Note: the PDK is modified. The flow below ran on IHP SG13G2 with a modified .lib file, in which the cells' delays, pin capacitances and power were randomly rescaled. The results are therefore not those of the original IHP SG13G2. The other PDK files (.lef, .gds, wire RC) are unchanged.

## src/rtl/mem_stage_pkg.sv

```systemverilog
// Shared definitions for the MEM stage: access-size codes, FSM states and the
// alignment/legality check applied before any data-memory request is issued.
package mem_stage_pkg;

    localparam logic [2:0] F3_BYTE   = 3'b000;
    localparam logic [2:0] F3_HALF   = 3'b001;
    localparam logic [2:0] F3_WORD   = 3'b010;
    localparam logic [2:0] F3_BYTE_U = 3'b100;
    localparam logic [2:0] F3_HALF_U = 3'b101;

    typedef enum logic [1:0] {
        S_IDLE = 2'd0,
        S_REQ  = 2'd1,
        S_WAIT = 2'd2
    } mem_state_t;

    // Stores have no unsigned variants, so funct3[2] set on a store is rejected too.
    function automatic logic access_fault(input logic       is_load,
                                          input logic [2:0] funct3,
                                          input logic [1:0] addr_lo);
        logic fault;
        case (funct3)
            F3_BYTE, F3_BYTE_U: fault = 1'b0;
            F3_HALF, F3_HALF_U: fault = addr_lo[0];
            F3_WORD:            fault = (addr_lo != 2'b00);
            default:            fault = 1'b1;
        endcase
        if (!is_load && funct3[2]) begin
            fault = 1'b1;
        end
        return fault;
    endfunction

endpackage

```

## src/rtl/mem_align.sv

```systemverilog
// Combinational lane steering: store byte enables / replicated write data, and
// load byte/half extraction with sign or zero extension. No state, no backpressure.
module mem_align (
    input  logic [2:0]  funct3,
    input  logic [1:0]  addr_lo,
    input  logic [31:0] st_data,
    input  logic [31:0] ld_word,
    output logic [3:0]  st_be,
    output logic [31:0] st_wdata,
    output logic [31:0] ld_data
);
    import mem_stage_pkg::*;

    logic [7:0]  ld_byte;
    logic [15:0] ld_half;

    always_comb begin
        st_be    = 4'b1111;
        st_wdata = st_data;
        ld_byte  = ld_word[{addr_lo, 3'b000} +: 8];
        ld_half  = addr_lo[1] ? ld_word[31:16] : ld_word[15:0];

        case (funct3[1:0])
            2'b00: begin
                st_be    = 4'b0001 << addr_lo;
                st_wdata = {4{st_data[7:0]}};
            end
            2'b01: begin
                st_be    = addr_lo[1] ? 4'b1100 : 4'b0011;
                st_wdata = {2{st_data[15:0]}};
            end
            default: begin
                st_be    = 4'b1111;
                st_wdata = st_data;
            end
        endcase

        case (funct3)
            F3_BYTE:   ld_data = {{24{ld_byte[7]}}, ld_byte};
            F3_BYTE_U: ld_data = {24'd0, ld_byte};
            F3_HALF:   ld_data = {{16{ld_half[15]}}, ld_half};
            F3_HALF_U: ld_data = {16'd0, ld_half};
            default:   ld_data = ld_word;
        endcase
    end

endmodule

```

## src/rtl/mem_access_stage.sv

```systemverilog
// RV32I MEM stage: 1-cycle ALU pass-through, stores >= 2 cycles, loads >= 3 cycles.
// Holds upstream via mem_stall while a data-memory request or response is outstanding.
module mem_access_stage #(
    parameter int DATA_WIDTH     = 32,
    parameter int REG_ADDR_WIDTH = 5
) (
    input  logic                        clk,
    input  logic                        rst_n,
    input  logic                        ex_mem_valid,
    input  logic [REG_ADDR_WIDTH-1:0]   ex_mem_rd,
    input  logic [DATA_WIDTH-1:0]       ex_mem_alu_result,
    input  logic [DATA_WIDTH-1:0]       ex_mem_rs2_data,
    input  logic                        ex_mem_reg_write,
    input  logic                        ex_mem_mem_read,
    input  logic                        ex_mem_mem_write,
    input  logic [2:0]                  ex_mem_funct3,
    output logic                        dmem_req_valid,
    input  logic                        dmem_req_ready,
    output logic [DATA_WIDTH-1:0]       dmem_addr,
    output logic                        dmem_we,
    output logic [DATA_WIDTH/8-1:0]     dmem_be,
    output logic [DATA_WIDTH-1:0]       dmem_wdata,
    input  logic                        dmem_rsp_valid,
    input  logic [DATA_WIDTH-1:0]       dmem_rdata,
    output logic                        mem_stall,
    output logic                        mem_wb_valid,
    output logic [REG_ADDR_WIDTH-1:0]   mem_wb_rd,
    output logic                        mem_wb_reg_write,
    output logic [DATA_WIDTH-1:0]       mem_wb_result,
    output logic                        misalign_exc
);
    import mem_stage_pkg::*;

    mem_state_t                  state_q, state_d;
    logic [DATA_WIDTH-1:0]       addr_q, addr_d;
    logic [DATA_WIDTH-1:0]       data_q, data_d;
    logic [2:0]                  funct3_q, funct3_d;
    logic [REG_ADDR_WIDTH-1:0]   rd_q, rd_d;
    logic                        reg_write_q, reg_write_d;
    logic                        store_q, store_d;
    logic                        wb_valid_q, wb_valid_d;
    logic [REG_ADDR_WIDTH-1:0]   wb_rd_q, wb_rd_d;
    logic                        wb_reg_write_q, wb_reg_write_d;
    logic [DATA_WIDTH-1:0]       wb_result_q, wb_result_d;
    logic                        misalign_q, misalign_d;
    logic                        stall;
    logic                        is_mem, fault;
    logic [DATA_WIDTH/8-1:0]     align_be;
    logic [DATA_WIDTH-1:0]       align_wdata, align_ld;

    assign is_mem = ex_mem_mem_read | ex_mem_mem_write;
    assign fault  = access_fault(ex_mem_mem_read, ex_mem_funct3, ex_mem_alu_result[1:0]);

    mem_align u_align (
        .funct3   (funct3_q),
        .addr_lo  (addr_q[1:0]),
        .st_data  (data_q),
        .ld_word  (dmem_rdata),
        .st_be    (align_be),
        .st_wdata (align_wdata),
        .ld_data  (align_ld)
    );

    always_comb begin
        state_d        = state_q;
        addr_d         = addr_q;
        data_d         = data_q;
        funct3_d       = funct3_q;
        rd_d           = rd_q;
        reg_write_d    = reg_write_q;
        store_d        = store_q;
        wb_valid_d     = 1'b0;
        wb_rd_d        = wb_rd_q;
        wb_reg_write_d = 1'b0;
        wb_result_d    = wb_result_q;
        misalign_d     = 1'b0;
        stall          = 1'b0;

        case (state_q)
            S_IDLE: begin
                if (ex_mem_valid) begin
                    if (!is_mem) begin
                        wb_valid_d     = 1'b1;
                        wb_rd_d        = ex_mem_rd;
                        wb_reg_write_d = ex_mem_reg_write & (ex_mem_rd != '0);
                        wb_result_d    = ex_mem_alu_result;
                    end else if (fault) begin
                        // Faulting address is reported in the result field.
                        wb_valid_d  = 1'b1;
                        wb_rd_d     = ex_mem_rd;
                        wb_result_d = ex_mem_alu_result;
                        misalign_d  = 1'b1;
                    end else begin
                        addr_d      = ex_mem_alu_result;
                        data_d      = ex_mem_rs2_data;
                        funct3_d    = ex_mem_funct3;
                        rd_d        = ex_mem_rd;
                        reg_write_d = ex_mem_reg_write;
                        store_d     = ex_mem_mem_write;
                        stall       = 1'b1;
                        state_d     = S_REQ;
                    end
                end
            end
            S_REQ: begin
                stall = !(store_q && dmem_req_ready);
                if (dmem_req_ready) begin
                    if (store_q) begin
                        wb_valid_d  = 1'b1;
                        wb_rd_d     = rd_q;
                        wb_result_d = addr_q;
                        state_d     = S_IDLE;
                    end else begin
                        state_d = S_WAIT;
                    end
                end
            end
            S_WAIT: begin
                stall = !dmem_rsp_valid;
                if (dmem_rsp_valid) begin
                    wb_valid_d     = 1'b1;
                    wb_rd_d        = rd_q;
                    wb_reg_write_d = reg_write_q & (rd_q != '0);
                    wb_result_d    = align_ld;
                    state_d        = S_IDLE;
                end
            end
            default: state_d = S_IDLE;
        endcase
    end

    // rst_n is active-high despite its name.
    always_ff @(posedge clk) begin
        if (rst_n) begin
            state_q        <= S_IDLE;
            addr_q         <= '0;
            data_q         <= '0;
            funct3_q       <= '0;
            rd_q           <= '0;
            reg_write_q    <= 1'b0;
            store_q        <= 1'b0;
            wb_valid_q     <= 1'b0;
            wb_rd_q        <= '0;
            wb_reg_write_q <= 1'b0;
            wb_result_q    <= '0;
            misalign_q     <= 1'b0;
        end else begin
            state_q        <= state_d;
            addr_q         <= addr_d;
            data_q         <= data_d;
            funct3_q       <= funct3_d;
            rd_q           <= rd_d;
            reg_write_q    <= reg_write_d;
            store_q        <= store_d;
            wb_valid_q     <= wb_valid_d;
            wb_rd_q        <= wb_rd_d;
            wb_reg_write_q <= wb_reg_write_d;
            wb_result_q    <= wb_result_d;
            misalign_q     <= misalign_d;
        end
    end

    assign dmem_req_valid   = (state_q == S_REQ);
    assign dmem_addr        = dmem_req_valid ? {addr_q[DATA_WIDTH-1:2], 2'b00} : '0;
    assign dmem_we          = dmem_req_valid & store_q;
    assign dmem_be          = dmem_req_valid ? align_be : '0;
    assign dmem_wdata       = dmem_req_valid ? align_wdata : '0;
    assign mem_stall        = stall & ~rst_n;
    assign mem_wb_valid     = wb_valid_q;
    assign mem_wb_rd        = wb_rd_q;
    assign mem_wb_reg_write = wb_reg_write_q;
    assign mem_wb_result    = wb_result_q;
    assign misalign_exc     = misalign_q;

endmodule

```

## config.mk

```make
export PLATFORM = ihp-sg13g2
export DESIGN_NAME = mem_access_stage
export DESIGN_NICKNAME = d
export VERILOG_FILES = /design/src/rtl/mem_stage_pkg.sv /design/src/rtl/mem_align.sv /design/src/rtl/mem_access_stage.sv
export SDC_FILE = /design/constraint.sdc
export NUM_CORES = 1
export LEC_CHECK = 0
export ABC_AREA = 0
export ABC_CLOCK_PERIOD_IN_PS = 1650
export BUFFER_PORTS_ARGS = -buffer_cell sg13g2_buf_2
export CAP_MARGIN = 20
export CORE_MARGIN = 22
export CORE_UTILIZATION = 60
export CTS_BUF_LIST = sg13g2_buf_4
export CTS_CLUSTER_DIAMETER = 80
export DETAILED_ROUTE_END_ITERATION = 8
export LIB_FILES = /design/modified/sg13g2_stdcell_typ_1p20V_25C.lib
export PLACE_DENSITY_LB_ADDON = 0.12
export SLEW_MARGIN = 20
export SYNTH_ARGS = -nofsm -noshare
export SYNTH_HDL_FRONTEND = slang
export SYNTH_SLANG_ARGS = --single-unit
```

## constraint.sdc

```tcl
create_clock -name clk -period 1.65 [get_ports clk]
set_input_delay 0 -clock clk [delete_from_list [all_inputs] [get_ports clk]]
set_output_delay 0 -clock clk [all_outputs]
set_load 0.01 [all_outputs]
```

## ihp-sg13g2_excerpts/config.mk

```make
# From ihp-sg13g2/config.mk (excerpt)
# A value set with ?= is a default, which the design's own settings replace.
export DONT_USE_CELLS += \
sg13g2_lgcp_1 \
sg13g2_sighold \
sg13g2_slgcp_1 \
sg13g2_dfrbp_2
export IO_PLACER_V ?= Metal2
export IO_PLACER_H ?= Metal3
export CORE_MARGIN ?= 17.5
export PLACE_DENSITY ?= 0.65
export MIN_ROUTING_LAYER    ?= Metal2
export MAX_ROUTING_LAYER    ?= Metal5
```

## ihp-sg13g2_excerpts/tech.lef

```lef
# From ihp-sg13g2/lef/sg13g2_tech.lef (excerpt)
LAYER Metal2
  TYPE ROUTING ;
  DIRECTION VERTICAL ;
  PITCH 0.48 ;
  WIDTH 0.20 ;
END Metal2
LAYER Metal3
  TYPE ROUTING ;
  DIRECTION HORIZONTAL ;
  PITCH 0.42 ;
  WIDTH 0.20 ;
END Metal3
LAYER Metal4
  TYPE ROUTING ;
  DIRECTION VERTICAL ;
  PITCH 0.48 ;
  WIDTH 0.20 ;
END Metal4
LAYER Metal5
  TYPE ROUTING ;
  DIRECTION HORIZONTAL ;
  PITCH 0.42 ;
  WIDTH 0.20 ;
END Metal5
# From ihp-sg13g2/lef/sg13g2_stdcell.lef (excerpt)
SITE CoreSite
  CLASS CORE ;
  SIZE 0.48 BY 3.78 ;
END CoreSite
```

## ihp-sg13g2_excerpts/setRC.tcl

```tcl
# From ihp-sg13g2/setRC.tcl (excerpt)
# Resistance in kohm and capacitance in pF, per um of wire. Final timing uses extracted values instead.
set_layer_rc -layer Metal2 -resistance 2.53519E-03 -capacitance 1.69121E-04
set_layer_rc -layer Metal3 -resistance 1.54329E-03 -capacitance 1.82832E-04
set_layer_rc -layer Metal4 -resistance 6.31424E-04 -capacitance 1.66454E-04
set_layer_rc -layer Metal5 -resistance 6.84051E-04 -capacitance 8.57431E-05
set_wire_rc -signal -resistance 2.07259E-03 -capacitance 1.73072E-04
set_wire_rc -clock -resistance 2.48603E-03 -capacitance 1.44812E-04
```

## ihp-sg13g2_excerpts/modified/cells.lib

```liberty
/* modified .lib: these are not the original PDK's values */
/* An excerpt, not the whole library; the values are the modified ones that the flow read. It holds,
   for a selection of cell families, the type with the most total area after synthesis. Some cells
   of the worst setup path after synthesis are included. Some of that path's arcs have their delay
   table, with only the index points near the path's slews and loads. Of an arc's conditions, only
   those that set its delay on the path are kept. The other tables are samples, cut to their first
   index points. Other cells, attributes and tables are omitted. */
/* /design/modified/sg13g2_stdcell_typ_1p20V_25C.lib (modified) */
library (sg13g2_stdcell_typ_1p20V_25C) {
  delay_model : table_lookup;
  capacitive_load_unit (1,pf);
  leakage_power_unit : "1pW";
  time_unit : "1ns";
  voltage_unit : "1V";
  nom_voltage : 1.2;
  power_lut_template (POWER_7x7ds1) {
    variable_1 : input_transition_time;
    variable_2 : total_output_net_capacitance;
  }
  lu_table_template (TIMING_DELAY_7x7ds1) {
    variable_1 : input_net_transition;
    variable_2 : total_output_net_capacitance;
  }
  power_lut_template (passive_POWER_7x1ds1) {
    variable_1 : input_transition_time;
  }
  cell (sg13g2_a21oi_1) {
    area : 9.072;
    cell_leakage_power : 112.187;
    pin (Y) {
      direction : "output";
      function : "!((A1*A2)+B1)";
      internal_power () {
        related_pin : "B1";
        rise_power (POWER_7x7ds1) {
          index_1 ("0.0186, 0.0966");
          index_2 ("0.001, 0.0234, 0.039");
          values ( \
            "0.00163154, 0.00195706, 0.00192703", \
            "0.00158829, 0.00177601, 0.00181095" \
          );
        }
      }
    }
    pin (A1) {
      direction : "input";
      capacitance : 0.00259197;
    }
    pin (A2) {
      direction : "input";
      capacitance : 0.00262256;
    }
    pin (B1) {
      direction : "input";
      capacitance : 0.00247533;
    }
  }
  cell (sg13g2_a221oi_1) {
    area : 14.5152;
    pin (Y) {
      direction : "output";
      function : "!((A1*A2)+(B1*B2)+C1)";
      timing () {
        related_pin : "B1";
        timing_sense : negative_unate;
        timing_type : combinational;
        when : "(A1 * !A2 * B2 * !C1)";
        cell_rise (TIMING_DELAY_7x7ds1) {
          index_1 ("0.0186, 0.0966");
          index_2 ("0.001, 0.0234");
          values ( \
            "0.0591701, 0.183664", \
            "0.0757051, 0.202089" \
          );
        }
      }
    }
    pin (A1) {
      direction : "input";
      capacitance : 0.00255123;
    }
    pin (A2) {
      direction : "input";
      capacitance : 0.00258212;
    }
    pin (B1) {
      direction : "input";
      capacitance : 0.0025151;
    }
    pin (B2) {
      direction : "input";
      capacitance : 0.00259771;
    }
    pin (C1) {
      direction : "input";
      capacitance : 0.00245607;
    }
  }
  cell (sg13g2_and2_1) {
    area : 9.072;
    cell_leakage_power : 163.756;
    pin (X) {
      direction : "output";
      function : "(A*B)";
      timing () {
        related_pin : "A";
        timing_sense : positive_unate;
        timing_type : combinational;
        cell_rise (TIMING_DELAY_7x7ds1) {
          index_1 ("0.0186, 0.0966, 0.174");
          index_2 ("0.001, 0.0234");
          values ( \
            "0.0470712, 0.0959082", \
            "0.0699259, 0.119454", \
            "0.0849238, 0.135038" \
          );
        }
      }
    }
    pin (A) {
      direction : "input";
      capacitance : 0.0022883;
    }
    pin (B) {
      direction : "input";
      capacitance : 0.00228251;
    }
  }
  cell (sg13g2_buf_8) {
    area : 23.5872;
    cell_leakage_power : 796.593;
    pin (X) {
      direction : "output";
      function : "A";
      timing () {
        related_pin : "A";
        timing_sense : positive_unate;
        timing_type : combinational;
        cell_rise (TIMING_DELAY_7x7ds1) {
          index_1 ("0.0186, 0.0966");
          index_2 ("0.001, 0.1872");
          values ( \
            "0.0363158, 0.0836622", \
            "0.060891, 0.109002" \
          );
        }
      }
    }
    pin (A) {
      direction : "input";
      capacitance : 0.00753789;
    }
  }
  cell (sg13g2_dfrbpq_1) {
    area : 48.9888;
    cell_leakage_power : 403.308;
    pin (Q) {
      direction : "output";
      function : "IQ";
      timing () {
        related_pin : "CLK";
        timing_sense : non_unate;
        timing_type : rising_edge;
        cell_rise (TIMING_DELAY_7x7ds1) {
          index_1 ("0.0186, 0.0966");
          index_2 ("0.001, 0.0234");
          values ( \
            "0.0953503, 0.135149", \
            "0.118269, 0.158418" \
          );
        }
      }
    }
    pin (CLK) {
      direction : "input";
      capacitance : 0.00196647;
      internal_power () {
        rise_power (passive_POWER_7x1ds1) {
          index_1 ("0.0186, 0.0966");
          values ( \
            "0.0123724, 0.0119398" \
          );
        }
      }
    }
    pin (D) {
      direction : "input";
      capacitance : 0.00100793;
    }
    pin (RESET_B) {
      direction : "input";
      capacitance : 0.00361153;
    }
    ff (IQ,IQN) {
      clear : "RESET_B'";
      clocked_on : "CLK";
      next_state : "D";
    }
  }
  cell (sg13g2_inv_1) {
    area : 5.4432;
    cell_leakage_power : 66.1534;
    pin (Y) {
      direction : "output";
      function : "!(A)";
      timing () {
        related_pin : "A";
        timing_sense : negative_unate;
        timing_type : combinational;
        cell_rise (TIMING_DELAY_7x7ds1) {
          index_1 ("0.0186, 0.0966");
          index_2 ("0.001, 0.0234, 0.039");
          values ( \
            "0.0137783, 0.0568809, 0.0858518", \
            "0.0266884, 0.0853439, 0.115469" \
          );
        }
      }
    }
    pin (A) {
      direction : "input";
      capacitance : 0.00240866;
    }
  }
  cell (sg13g2_mux2_1) {
    area : 18.144;
    cell_leakage_power : 330.094;
    pin (X) {
      direction : "output";
      function : "(!S*A0)+(S*A1)";
    }
    pin (A0) {
      direction : "input";
      capacitance : 0.00241908;
    }
    pin (A1) {
      direction : "input";
      capacitance : 0.00250961;
    }
    pin (S) {
      direction : "input";
      capacitance : 0.00439377;
    }
  }
  cell (sg13g2_mux2_2) {
    area : 19.9584;
    pin (X) {
      direction : "output";
      function : "(!S*A0)+(S*A1)";
      timing () {
        related_pin : "S";
        timing_sense : negative_unate;
        timing_type : combinational;
        when : "(A0 * !A1)";
        cell_fall (TIMING_DELAY_7x7ds1) {
          index_1 ("0.0186, 0.0966");
          index_2 ("0.001, 0.0468");
          values ( \
            "0.167958, 0.250482", \
            "0.202983, 0.285771" \
          );
        }
      }
    }
    pin (A0) {
      direction : "input";
      capacitance : 0.00241171;
    }
    pin (A1) {
      direction : "input";
      capacitance : 0.00250148;
    }
    pin (S) {
      direction : "input";
      capacitance : 0.0043867;
    }
  }
  cell (sg13g2_nand2_1) {
    area : 7.2576;
    cell_leakage_power : 93.4324;
    pin (Y) {
      direction : "output";
      function : "!(A*B)";
      internal_power () {
        related_pin : "B";
        rise_power (POWER_7x7ds1) {
          index_1 ("0.0186, 0.0966");
          index_2 ("0.001, 0.0234, 0.039");
          values ( \
            "0.00170715, 0.00183627, 0.00181467", \
            "0.00157364, 0.00171714, 0.00172169" \
          );
        }
      }
    }
    pin (A) {
      direction : "input";
      capacitance : 0.00300137;
    }
    pin (B) {
      direction : "input";
      capacitance : 0.00309724;
    }
  }
  cell (sg13g2_nand4_1) {
    area : 10.8864;
    pin (Y) {
      direction : "output";
      function : "!(A*B*C*D)";
      timing () {
        related_pin : "C";
        timing_sense : negative_unate;
        timing_type : combinational;
        cell_fall (TIMING_DELAY_7x7ds1) {
          index_1 ("0.0186, 0.0966, 0.174");
          index_2 ("0.001, 0.0234, 0.039");
          values ( \
            "0.061768, 0.200549, 0.296104", \
            "0.0817752, 0.22394, 0.31982", \
            "0.0957551, 0.244273, 0.340695" \
          );
        }
      }
    }
    pin (A) {
      direction : "input";
      capacitance : 0.00298587;
    }
    pin (B) {
      direction : "input";
      capacitance : 0.00313075;
    }
    pin (C) {
      direction : "input";
      capacitance : 0.00315023;
    }
    pin (D) {
      direction : "input";
      capacitance : 0.00311931;
    }
  }
  cell (sg13g2_nor3_1) {
    area : 9.072;
    cell_leakage_power : 130.265;
    pin (Y) {
      direction : "output";
      function : "!(A+B+C)";
    }
    pin (A) {
      direction : "input";
      capacitance : 0.00267977;
    }
    pin (B) {
      direction : "input";
      capacitance : 0.00268981;
    }
    pin (C) {
      direction : "input";
      capacitance : 0.0025799;
    }
  }
  cell (sg13g2_nor3_2) {
    area : 16.3296;
    pin (Y) {
      direction : "output";
      function : "!(A+B+C)";
      timing () {
        related_pin : "B";
        timing_sense : negative_unate;
        timing_type : combinational;
        cell_fall (TIMING_DELAY_7x7ds1) {
          index_1 ("0.0186, 0.0966");
          index_2 ("0.001, 0.0468");
          values ( \
            "0.0226167, 0.0687629", \
            "0.0461209, 0.109541" \
          );
        }
      }
    }
    pin (A) {
      direction : "input";
      capacitance : 0.00512612;
    }
    pin (B) {
      direction : "input";
      capacitance : 0.0051191;
    }
    pin (C) {
      direction : "input";
      capacitance : 0.00495895;
    }
  }
  cell (sg13g2_o21ai_1) {
    area : 9.072;
    cell_leakage_power : 136.771;
    pin (Y) {
      direction : "output";
      function : "!((A1+A2)*B1)";
      timing () {
        related_pin : "A1";
        timing_sense : negative_unate;
        timing_type : combinational;
        cell_rise (TIMING_DELAY_7x7ds1) {
          index_1 ("0.0186, 0.0966");
          index_2 ("0.001, 0.0234");
          values ( \
            "0.0528048, 0.176665", \
            "0.0753252, 0.202265" \
          );
        }
      }
    }
    pin (A1) {
      direction : "input";
      capacitance : 0.00232637;
    }
    pin (A2) {
      direction : "input";
      capacitance : 0.00230501;
    }
    pin (B1) {
      direction : "input";
      capacitance : 0.00221464;
    }
  }
  cell (sg13g2_or2_1) {
    area : 9.072;
    cell_leakage_power : 103.406;
    pin (X) {
      direction : "output";
      function : "(A+B)";
      timing () {
        related_pin : "A";
        timing_sense : positive_unate;
        timing_type : combinational;
        cell_rise (TIMING_DELAY_7x7ds1) {
          index_1 ("0.0186, 0.0966, 0.174");
          index_2 ("0.001, 0.0234, 0.039");
          values ( \
            "0.0450934, 0.0978728, 0.132619", \
            "0.0748243, 0.128022, 0.162811", \
            "0.0939976, 0.147891, 0.182647" \
          );
        }
      }
    }
    pin (A) {
      direction : "input";
      capacitance : 0.0021725;
    }
    pin (B) {
      direction : "input";
      capacitance : 0.00202147;
    }
  }
  cell (sg13g2_tiehi) {
    area : 7.2576;
    cell_leakage_power : 51.0982;
    pin (L_HI) {
      direction : "output";
      function : "1";
    }
  }
}
```

# results with the modified .lib
Word level (Yosys, flattened, before mapping)
Cells that the tools add are included.
{"block": "totals", "regBits": 116, "inputBits": 112, "out_inout_bits": 111, "elab_cells": 106}
{"block": "classes", "eq_ne": 17, "shifts": 2, "mux": 46, "n_bitwise": 10, "reduce_logical": 19}
{"op": "two-way mux 32 bit", "count": 8}
{"op": "case mux 32 bit (4 select lines)", "count": 1}
{"op": "case mux 32 bit (3 select lines)", "count": 1}
{"op": "case mux 32 bit (2 select lines)", "count": 1}
{"op": "indexed part select 32 x 6 -> 8 bit", "count": 1}
{"op": "two-way mux 5 bit", "count": 6}
{"op": "two-way mux 16 bit", "count": 1}
{"op": "case mux 5 bit (3 select lines)", "count": 1}
{"op": "two-way mux 1 bit", "count": 13}
{"op": "equality test 3 bit (second input constant)", "count": 4}
{"op": "two-way mux 2 bit", "count": 6}
{"op": "nonzero test 5 bit", "count": 2}
{"op": "case mux 1 bit (3 select lines)", "count": 3}
{"op": "two-way mux 4 bit", "count": 2}
{"op": "!= test 2 bit (second input constant)", "count": 4}
{"op": "case mux 4 bit (2 select lines)", "count": 1}
{"op": "equality test 3 x 1 -> 1 bit (second input constant)", "count": 2}
{"op": "logical NOT 3 bit", "count": 2}
{"op": "case mux 2 bit (3 select lines)", "count": 1}
{"op": "AND reduction 6 bit", "count": 1}
{"op": "inverter 1 bit", "count": 5}
{"op": "AND reduction 5 bit", "count": 1}
{"op": "AND 1 bit", "count": 4}
{"op": "equality test 2 x 1 -> 1 bit (second input constant)", "count": 2}
{"op": "other kinds (15)", "count": 21}

Depth between registers and ports, before layout
{"block": "depth", "depth_word": 9, "depth_mapped": 9, "mapped_depth_nobuf": 6}

Cells and area by module
Synthesis repeated with hierarchy kept, for this count alone.
{"block": "hier_totals", "hier_cells": 970, "hier_area_um2": 14079.1}
{"module": "mem_access_stage", "n_inst": 1, "cells_each": 778, "area_each_um2": 12192.7, "seq_area_each_um2": 5682.7}
{"module": "mem_align", "n_inst": 1, "cells_each": 192, "area_each_um2": 1886.4, "seq_area_each_um2": 0.0}

Worst setup path after synthesis
OpenSTA, ideal clock, no wires.
{"block": "synth_path", "kind": "register -> register", "startpoint": "reg addr_q[1]", "endpoint": "reg wb_result_q[23] (netlist: mem_wb_result[23])", "setup_time_ns": 0.075, "arrival_time_ns": 0.690, "t_required_ns": 1.575, "path_slack_ns": 0.885, "path_stages_with_launch": 9, "path_buffers": 3, "period_less_slack_ns": 0.765, "cell_sequence": "dfrbpq_1 > buf_16 > mux2_2 > nand4_1 > buf_8 > buf_16 > nand4_1 > a221oi_1 > nor3_2"}
{"block": "synth_between", "elab_chain_len": 4, "word_cells_on_any_way": 5, "classes_between": "shift: 1; mux: 4"}
{"item": "from (decl)", "line_no": "mem_access_stage.sv:35", "source": "logic [DATA_WIDTH-1:0] addr_q, addr_d;"}
{"item": "from (signal assigned)", "line_no": "mem_access_stage.sv:149", "source": "addr_q <= addr_d;"}
{"item": "indexed part select 32 x 6 -> 8 bit or two-way mux 16 bit (tied branches)", "line_no": "mem_align.sv:20, mem_align.sv:21"}
{"item": "case mux 32 bit (4 select lines) (*)", "line_no": "mem_align.sv:38", "source": "case (funct3)"}
{"item": "two-way mux 32 bit (*)", "line_no": "mem_access_stage.sv:120", "source": "if (dmem_rsp_valid) begin"}
{"item": "case mux 32 bit (3 select lines) (*)", "line_no": "mem_access_stage.sv:79", "source": "case (state_q)"}
{"item": "to (signal assigned)", "line_no": "mem_access_stage.sv:158", "source": "wb_result_q <= wb_result_d;"}
{"item": "to (decl)", "line_no": "mem_access_stage.sv:44", "source": "logic [DATA_WIDTH-1:0] wb_result_q, wb_result_d;"}
Every way passes the cells marked *; elsewhere a longest branch is shown, timed or not. The select of a mux whose other input is x is not followed.
A chain may end at the register's enable or synchronous reset.

Worst setup path in the final report
{"block": "layout_path", "startpoint": "reg state_q[1]", "endpoint": "reg data_q[16]"}
{"block": "layout_between", "elab_chain_len": 2}
{"item": "from (decl)", "line_no": "mem_access_stage.sv:34", "source": "mem_state_t state_q, state_d;"}
{"item": "from (signal assigned)", "line_no": "mem_access_stage.sv:148", "source": "state_q <= state_d;"}
{"item": "logical NOT 2 bit", "line_no": "mem_access_stage.sv:79"}
{"item": "AND reduction 4 bit (no line)"}
{"item": "to (signal assigned)", "line_no": "mem_access_stage.sv:150", "source": "data_q <= data_d;"}
{"item": "to (decl)", "line_no": "mem_access_stage.sv:36", "source": "logic [DATA_WIDTH-1:0] data_q, data_d;"}
Every way passes these cells.

The excerpt's cells in the synthesized netlist
{"cell": "dfrbpq_1", "count": 116, "total_area_um2": 5682.7}
{"cell": "nand2_1", "count": 247, "total_area_um2": 1792.6}
{"cell": "a21oi_1", "count": 135, "total_area_um2": 1224.7}
{"cell": "a221oi_1", "count": 54, "total_area_um2": 783.8}
{"cell": "buf_8", "count": 19, "total_area_um2": 448.2}
{"cell": "and2_1", "count": 43, "total_area_um2": 390.1}
{"cell": "o21ai_1", "count": 35, "total_area_um2": 317.5}
{"cell": "nor3_1", "count": 33, "total_area_um2": 299.4}
{"cell": "mux2_1", "count": 16, "total_area_um2": 290.3}
{"cell": "nand4_1", "count": 18, "total_area_um2": 196.0}
{"cell": "nor3_2", "count": 12, "total_area_um2": 196.0}
{"cell": "inv_1", "count": 28, "total_area_um2": 152.4}
{"cell": "mux2_2", "count": 1, "total_area_um2": 20.0}
{"cell": "or2_1", "count": 2, "total_area_um2": 18.1}
{"cell": "tiehi", "count": 1, "total_area_um2": 7.3}
{"cell": "types not in the excerpt (20)", "count": 200, "total_area_um2": 1982.4}
{"cell": "all cells", "count": 960, "total_area_um2": 13801.4}

Cell delays on the worst setup path before layout
OpenSTA, ideal clock, no wires.
{"block": "synth_launch", "kind": "register -> register", "launch_clk_at_ns": 0.0000}
{"cell": "dfrbpq_1", "pins": "CLK -> Q", "edge_in_out": "rise -> rise", "input_transition_ns": 0.0000, "fanout": 1, "output_load_pF": 0.0153, "arc_delay_ns": 0.1152}
{"cell": "buf_16", "pins": "A -> X", "edge_in_out": "rise -> rise", "input_transition_ns": 0.0438, "fanout": 7, "output_load_pF": 0.0242, "arc_delay_ns": 0.0473}
{"cell": "mux2_2", "pins": "S -> X", "edge_in_out": "rise -> fall", "input_transition_ns": 0.0138, "fanout": 3, "output_load_pF": 0.0085, "arc_delay_ns": 0.1793}
{"cell": "nand4_1", "pins": "D -> Y", "edge_in_out": "fall -> rise", "input_transition_ns": 0.0468, "fanout": 1, "output_load_pF": 0.0077, "arc_delay_ns": 0.0522}
{"cell": "buf_8", "pins": "A -> X", "edge_in_out": "rise -> rise", "input_transition_ns": 0.0470, "fanout": 7, "output_load_pF": 0.0348, "arc_delay_ns": 0.0539}
{"cell": "buf_16", "pins": "A -> X", "edge_in_out": "rise -> rise", "input_transition_ns": 0.0207, "fanout": 10, "output_load_pF": 0.0316, "arc_delay_ns": 0.0410}
{"cell": "nand4_1", "pins": "C -> Y", "edge_in_out": "rise -> fall", "input_transition_ns": 0.0143, "fanout": 1, "output_load_pF": 0.0025, "arc_delay_ns": 0.0701}
{"cell": "a221oi_1", "pins": "B1 -> Y", "edge_in_out": "fall -> rise", "input_transition_ns": 0.0524, "fanout": 1, "output_load_pF": 0.0051, "arc_delay_ns": 0.0894}
{"cell": "nor3_2", "pins": "B -> Y", "edge_in_out": "rise -> fall", "input_transition_ns": 0.0828, "fanout": 1, "output_load_pF": 0.0010, "arc_delay_ns": 0.0420}
{"block": "synth_path_end", "arrival_time_ns": 0.6903, "t_required_ns": 1.5753, "path_slack_ns": 0.8850}

# results with the modified .lib
==> impl_metrics.toml <==
[run_status]
run_status = "finished, violations left"
failing_checks = "max-fanout violations"

[yosys]
synth.cell_area_mm2 = 0.01380
netlist.area_leader.share = 0.4117
yosys.area.top_type = "dfrbpq_1"
most_frequent_cell_after_synthesis = "nand2_1"
ys.flop_type = "dfrbpq_1"
flip_flop_and_latch_count_after_synthesis = 116
seq_area_frac_synth = 0.4117
synth_commonest_cells = "nand2_1, a21oi_1, dfrbpq_1"
avgSynthCellArea_um2 = 14.38
syn_inst = 960
yosys_warnings = 1
synth_cell_type_count = 35
area_contributors_post_synth = "dfrbpq_1, nand2_1, a21oi_1"

[final_layout]
antennaDiodeCount = 0
postLayoutCoreUtil = 0.8536
fillers = 842
nets = 1601
final_layout_size_suffix_gt1_frac = 0.1935
layout.cells.non_filler = 1499
post-route-cell-area_mm2 = 0.01903
syn2layout_area_growth_pct = 37.85

[grt]
number_of_antenna_violations_at_the_first_check_in_global_routing = 0
vias_in_the_first_global_route = 9038
grt_start_max_net_pins = 17
track_usage = 0.1504
grt_remaining_overflow = 0
wire_length_of_the_first_global_routing_pass_mm = 65.89

[routing]
route.final.wire_length_mm = 43.26
wl_per_cell_um = 28.86
via_per_inst = 6.130
total_via_count_after_detailed_routing = 9189
metal4_routed_wirelength_mm = 4.507
antenna_violating_nets_post_route = 0
drt_pre_antenna_iters = 5
remaining_drc_errors = 0
drt_first_iter_violations = 822
wl_metal2_mm = 21.39
metal3_wirelength_mm = 17.37

[job]
timing.max_cap.violations = 0

[cts]
clock_tree.root_cell = "buf_4"
clock_sink_count = 116
clock_tree.htree_level_count = 5
cts-resized-gates = 0
cts_tree = "done"
numCtsBuffers = 49
clk_pin_slew_worst_paths_ns = 0.02
hold_fix_buffer_count_after_cts = 122
clock_tree.buffer_depth = 3
clock_latency_ns = 0.23
cts_post_setup_buffers_inserted = 0

[sta]
setup_viol_count_final = 0
period_share = 0.7618
drv_fanout = 1
maxSlewHeadroom = 0.8916
timing.final.hold_violations = 0
worstMarginPinSlew_ns = 0.2718
hold_slack_ns = 0.01488
fin_setup_tns_ns = 0
setup_ws_ns = 0.3930
fin_skew_ns = 0.007121
unrepaired_setup_endpoints_after_global_routing = "no"
period_needed_ns = 1.257
fmax_mhz = 795.5
maxSlewViolCount = 0

[critical_path]
critPathBufInv = 4
worstSetupEndpointType = "flop"
timing.critical_path.slowest_cell_delay_ns = 0.23
worst-r2r-setup-slack_ns = 0.39
crit_family = "buffers and inverters"
cp_common_cell = "buf_1"
endpoint_of_the_worst_register_to_register_path = "data_q[16]"
required_ns = 1.81
depth_of_the_worst_register_to_register_path = 9
critical_path.reg2reg.startpoint = "state_q[1]"
critical-path-slowest-cell = "dlygate4sd3_1"
cp_max_fo = 8
critPathLaunchType = "flop"
arrival_ns = 1.42
cell_chain_critical_path = "buf_1, nor2_2, nand3b_1, a21oi_2, buf_1, buf_1, nand2_1, a21oi_1, dlygate4sd3_1"
path_class = "flop to flop"

[hold_path]
hold_path_depth = 4
hold_path.startpoint = "dmem_rdata[19]"
hold_class = "primary input to flop"
worst_hold_path.endpoint = "mem_wb_result[3]"

[die]
fp-row-count = 39
die-area_mm2 = 0.03829
fp.dieH_um = 195.7
tap_cells = 0
core_area_mm2 = 0.02229
die_x_um = 195.7
ioPinCount = 223
initial_utilization = 0.6192

[power]
power_mw = 7.365
power.ir.vdd_worst_mv = 10.96
p_leak_nw = 352.9
cellPowerDensity_mw_per_mm2 = 387.1

[placement]
detailedPlacementHpwl_mm = 30.23
place_area_mm2 = 0.01626
port-buffer-count = 220
pre_cts_slack_ns = 0.6026
place_inst = 1316
place_congestion = 0.6324
## final cells by class
| class | count | area, µm² | area share |
|---|---|---|---|
| multi-input cells | 713 | 6692 | 0.3517 |
| flip-flops and latches | 116 | 5683 | 0.2987 |
| repair buffers | 462 | 4859 | 0.2554 |
| clock buffers | 49 | 711.2 | 0.03738 |
| clock inverters | 12 | 65.32 | 0.003433 |
| tie cells | 118 | 856.4 | 0.04501 |
| inverters | 29 | 159.7 | 0.008392 |
## flip-flops by register name, summed over array words and instances (netlist names), 2 cells and up
name           flops
addr_q            32
data_q            32
mem_wb_result     32
mem_wb_rd          5
rd_q               5
funct3_q           3
state_q            2
## placed cells by master, fill, tap and decap left out, types with 3 or more instances in the layout
cell type,n
nand2_1,247
buf_2,220
a21oi_1,135
dlygate4sd3_1,122
buf_1,120
dfrbpq_1,116
tiehi,116
a221oi_1,54
buf_4,49
and2_1,43
inv_1,40
o21ai_1,35
nor3_1,33
nor2b_1,23
nand2b_1,21
nand3_1,20
a22oi_1,19
nand4_1,18
mux2_1,16
a21o_1,12
nor3_2,12
nor2_1,10
nor4_1,3
## worst max path at each step
stage	endpoint	startpoint	slack, ns	depth (start not counted)
floorplan	mem_wb_result[23]	addr_q[1]	0.89	8
global placement	mem_wb_result[2]	state_q[1]	0.64	7
detailed placement	addr_q[26]	state_q[1]	0.60	9
CTS	funct3_q[1]	state_q[1]	0.45	9
global route	data_q[18]	state_q[1]	0.34	9
finish	data_q[16]	state_q[1]	0.39	9
## worst min-delay path, cell delays in order
cell,delay (ns)
buf_2,0.05
a22oi_1,0.07
a21o_1,0.07
a221oi_1,0.03
## report_power, final
group / internal, mW / switching (mW)
Sequential: 4.51 / 0.0722
Clock: 1.03 / 0.754
Combinational: 0.453 / 0.540
Total: 6.00 / 1.37
## routing by layer
layer | track usage | up-vias | share of wire
Metal1 | - | 4351 | -
Metal2 | 0.3972 | 4198 | 0.49
Metal3 | 0.2111 | 638 | 0.40
Metal4 | 0.01732 | 2 | 0.10
Metal5 | 0 | - | 0.000023
## kinds of logic (layout without fill, tap and decap cells)
kind of cell	after synthesis	in the layout	share of synthesized area
AOI/OAI and AO/OA	256	256	0.1956
buffers and inverters	129	552	0.1024
DFF	116	116	0.4117
muxes	17	17	0.02248
other	2	118	0.001052
and+or+nand+nor	440	440	0.2667
Note: power is estimated with default switching activity, not from simulation.
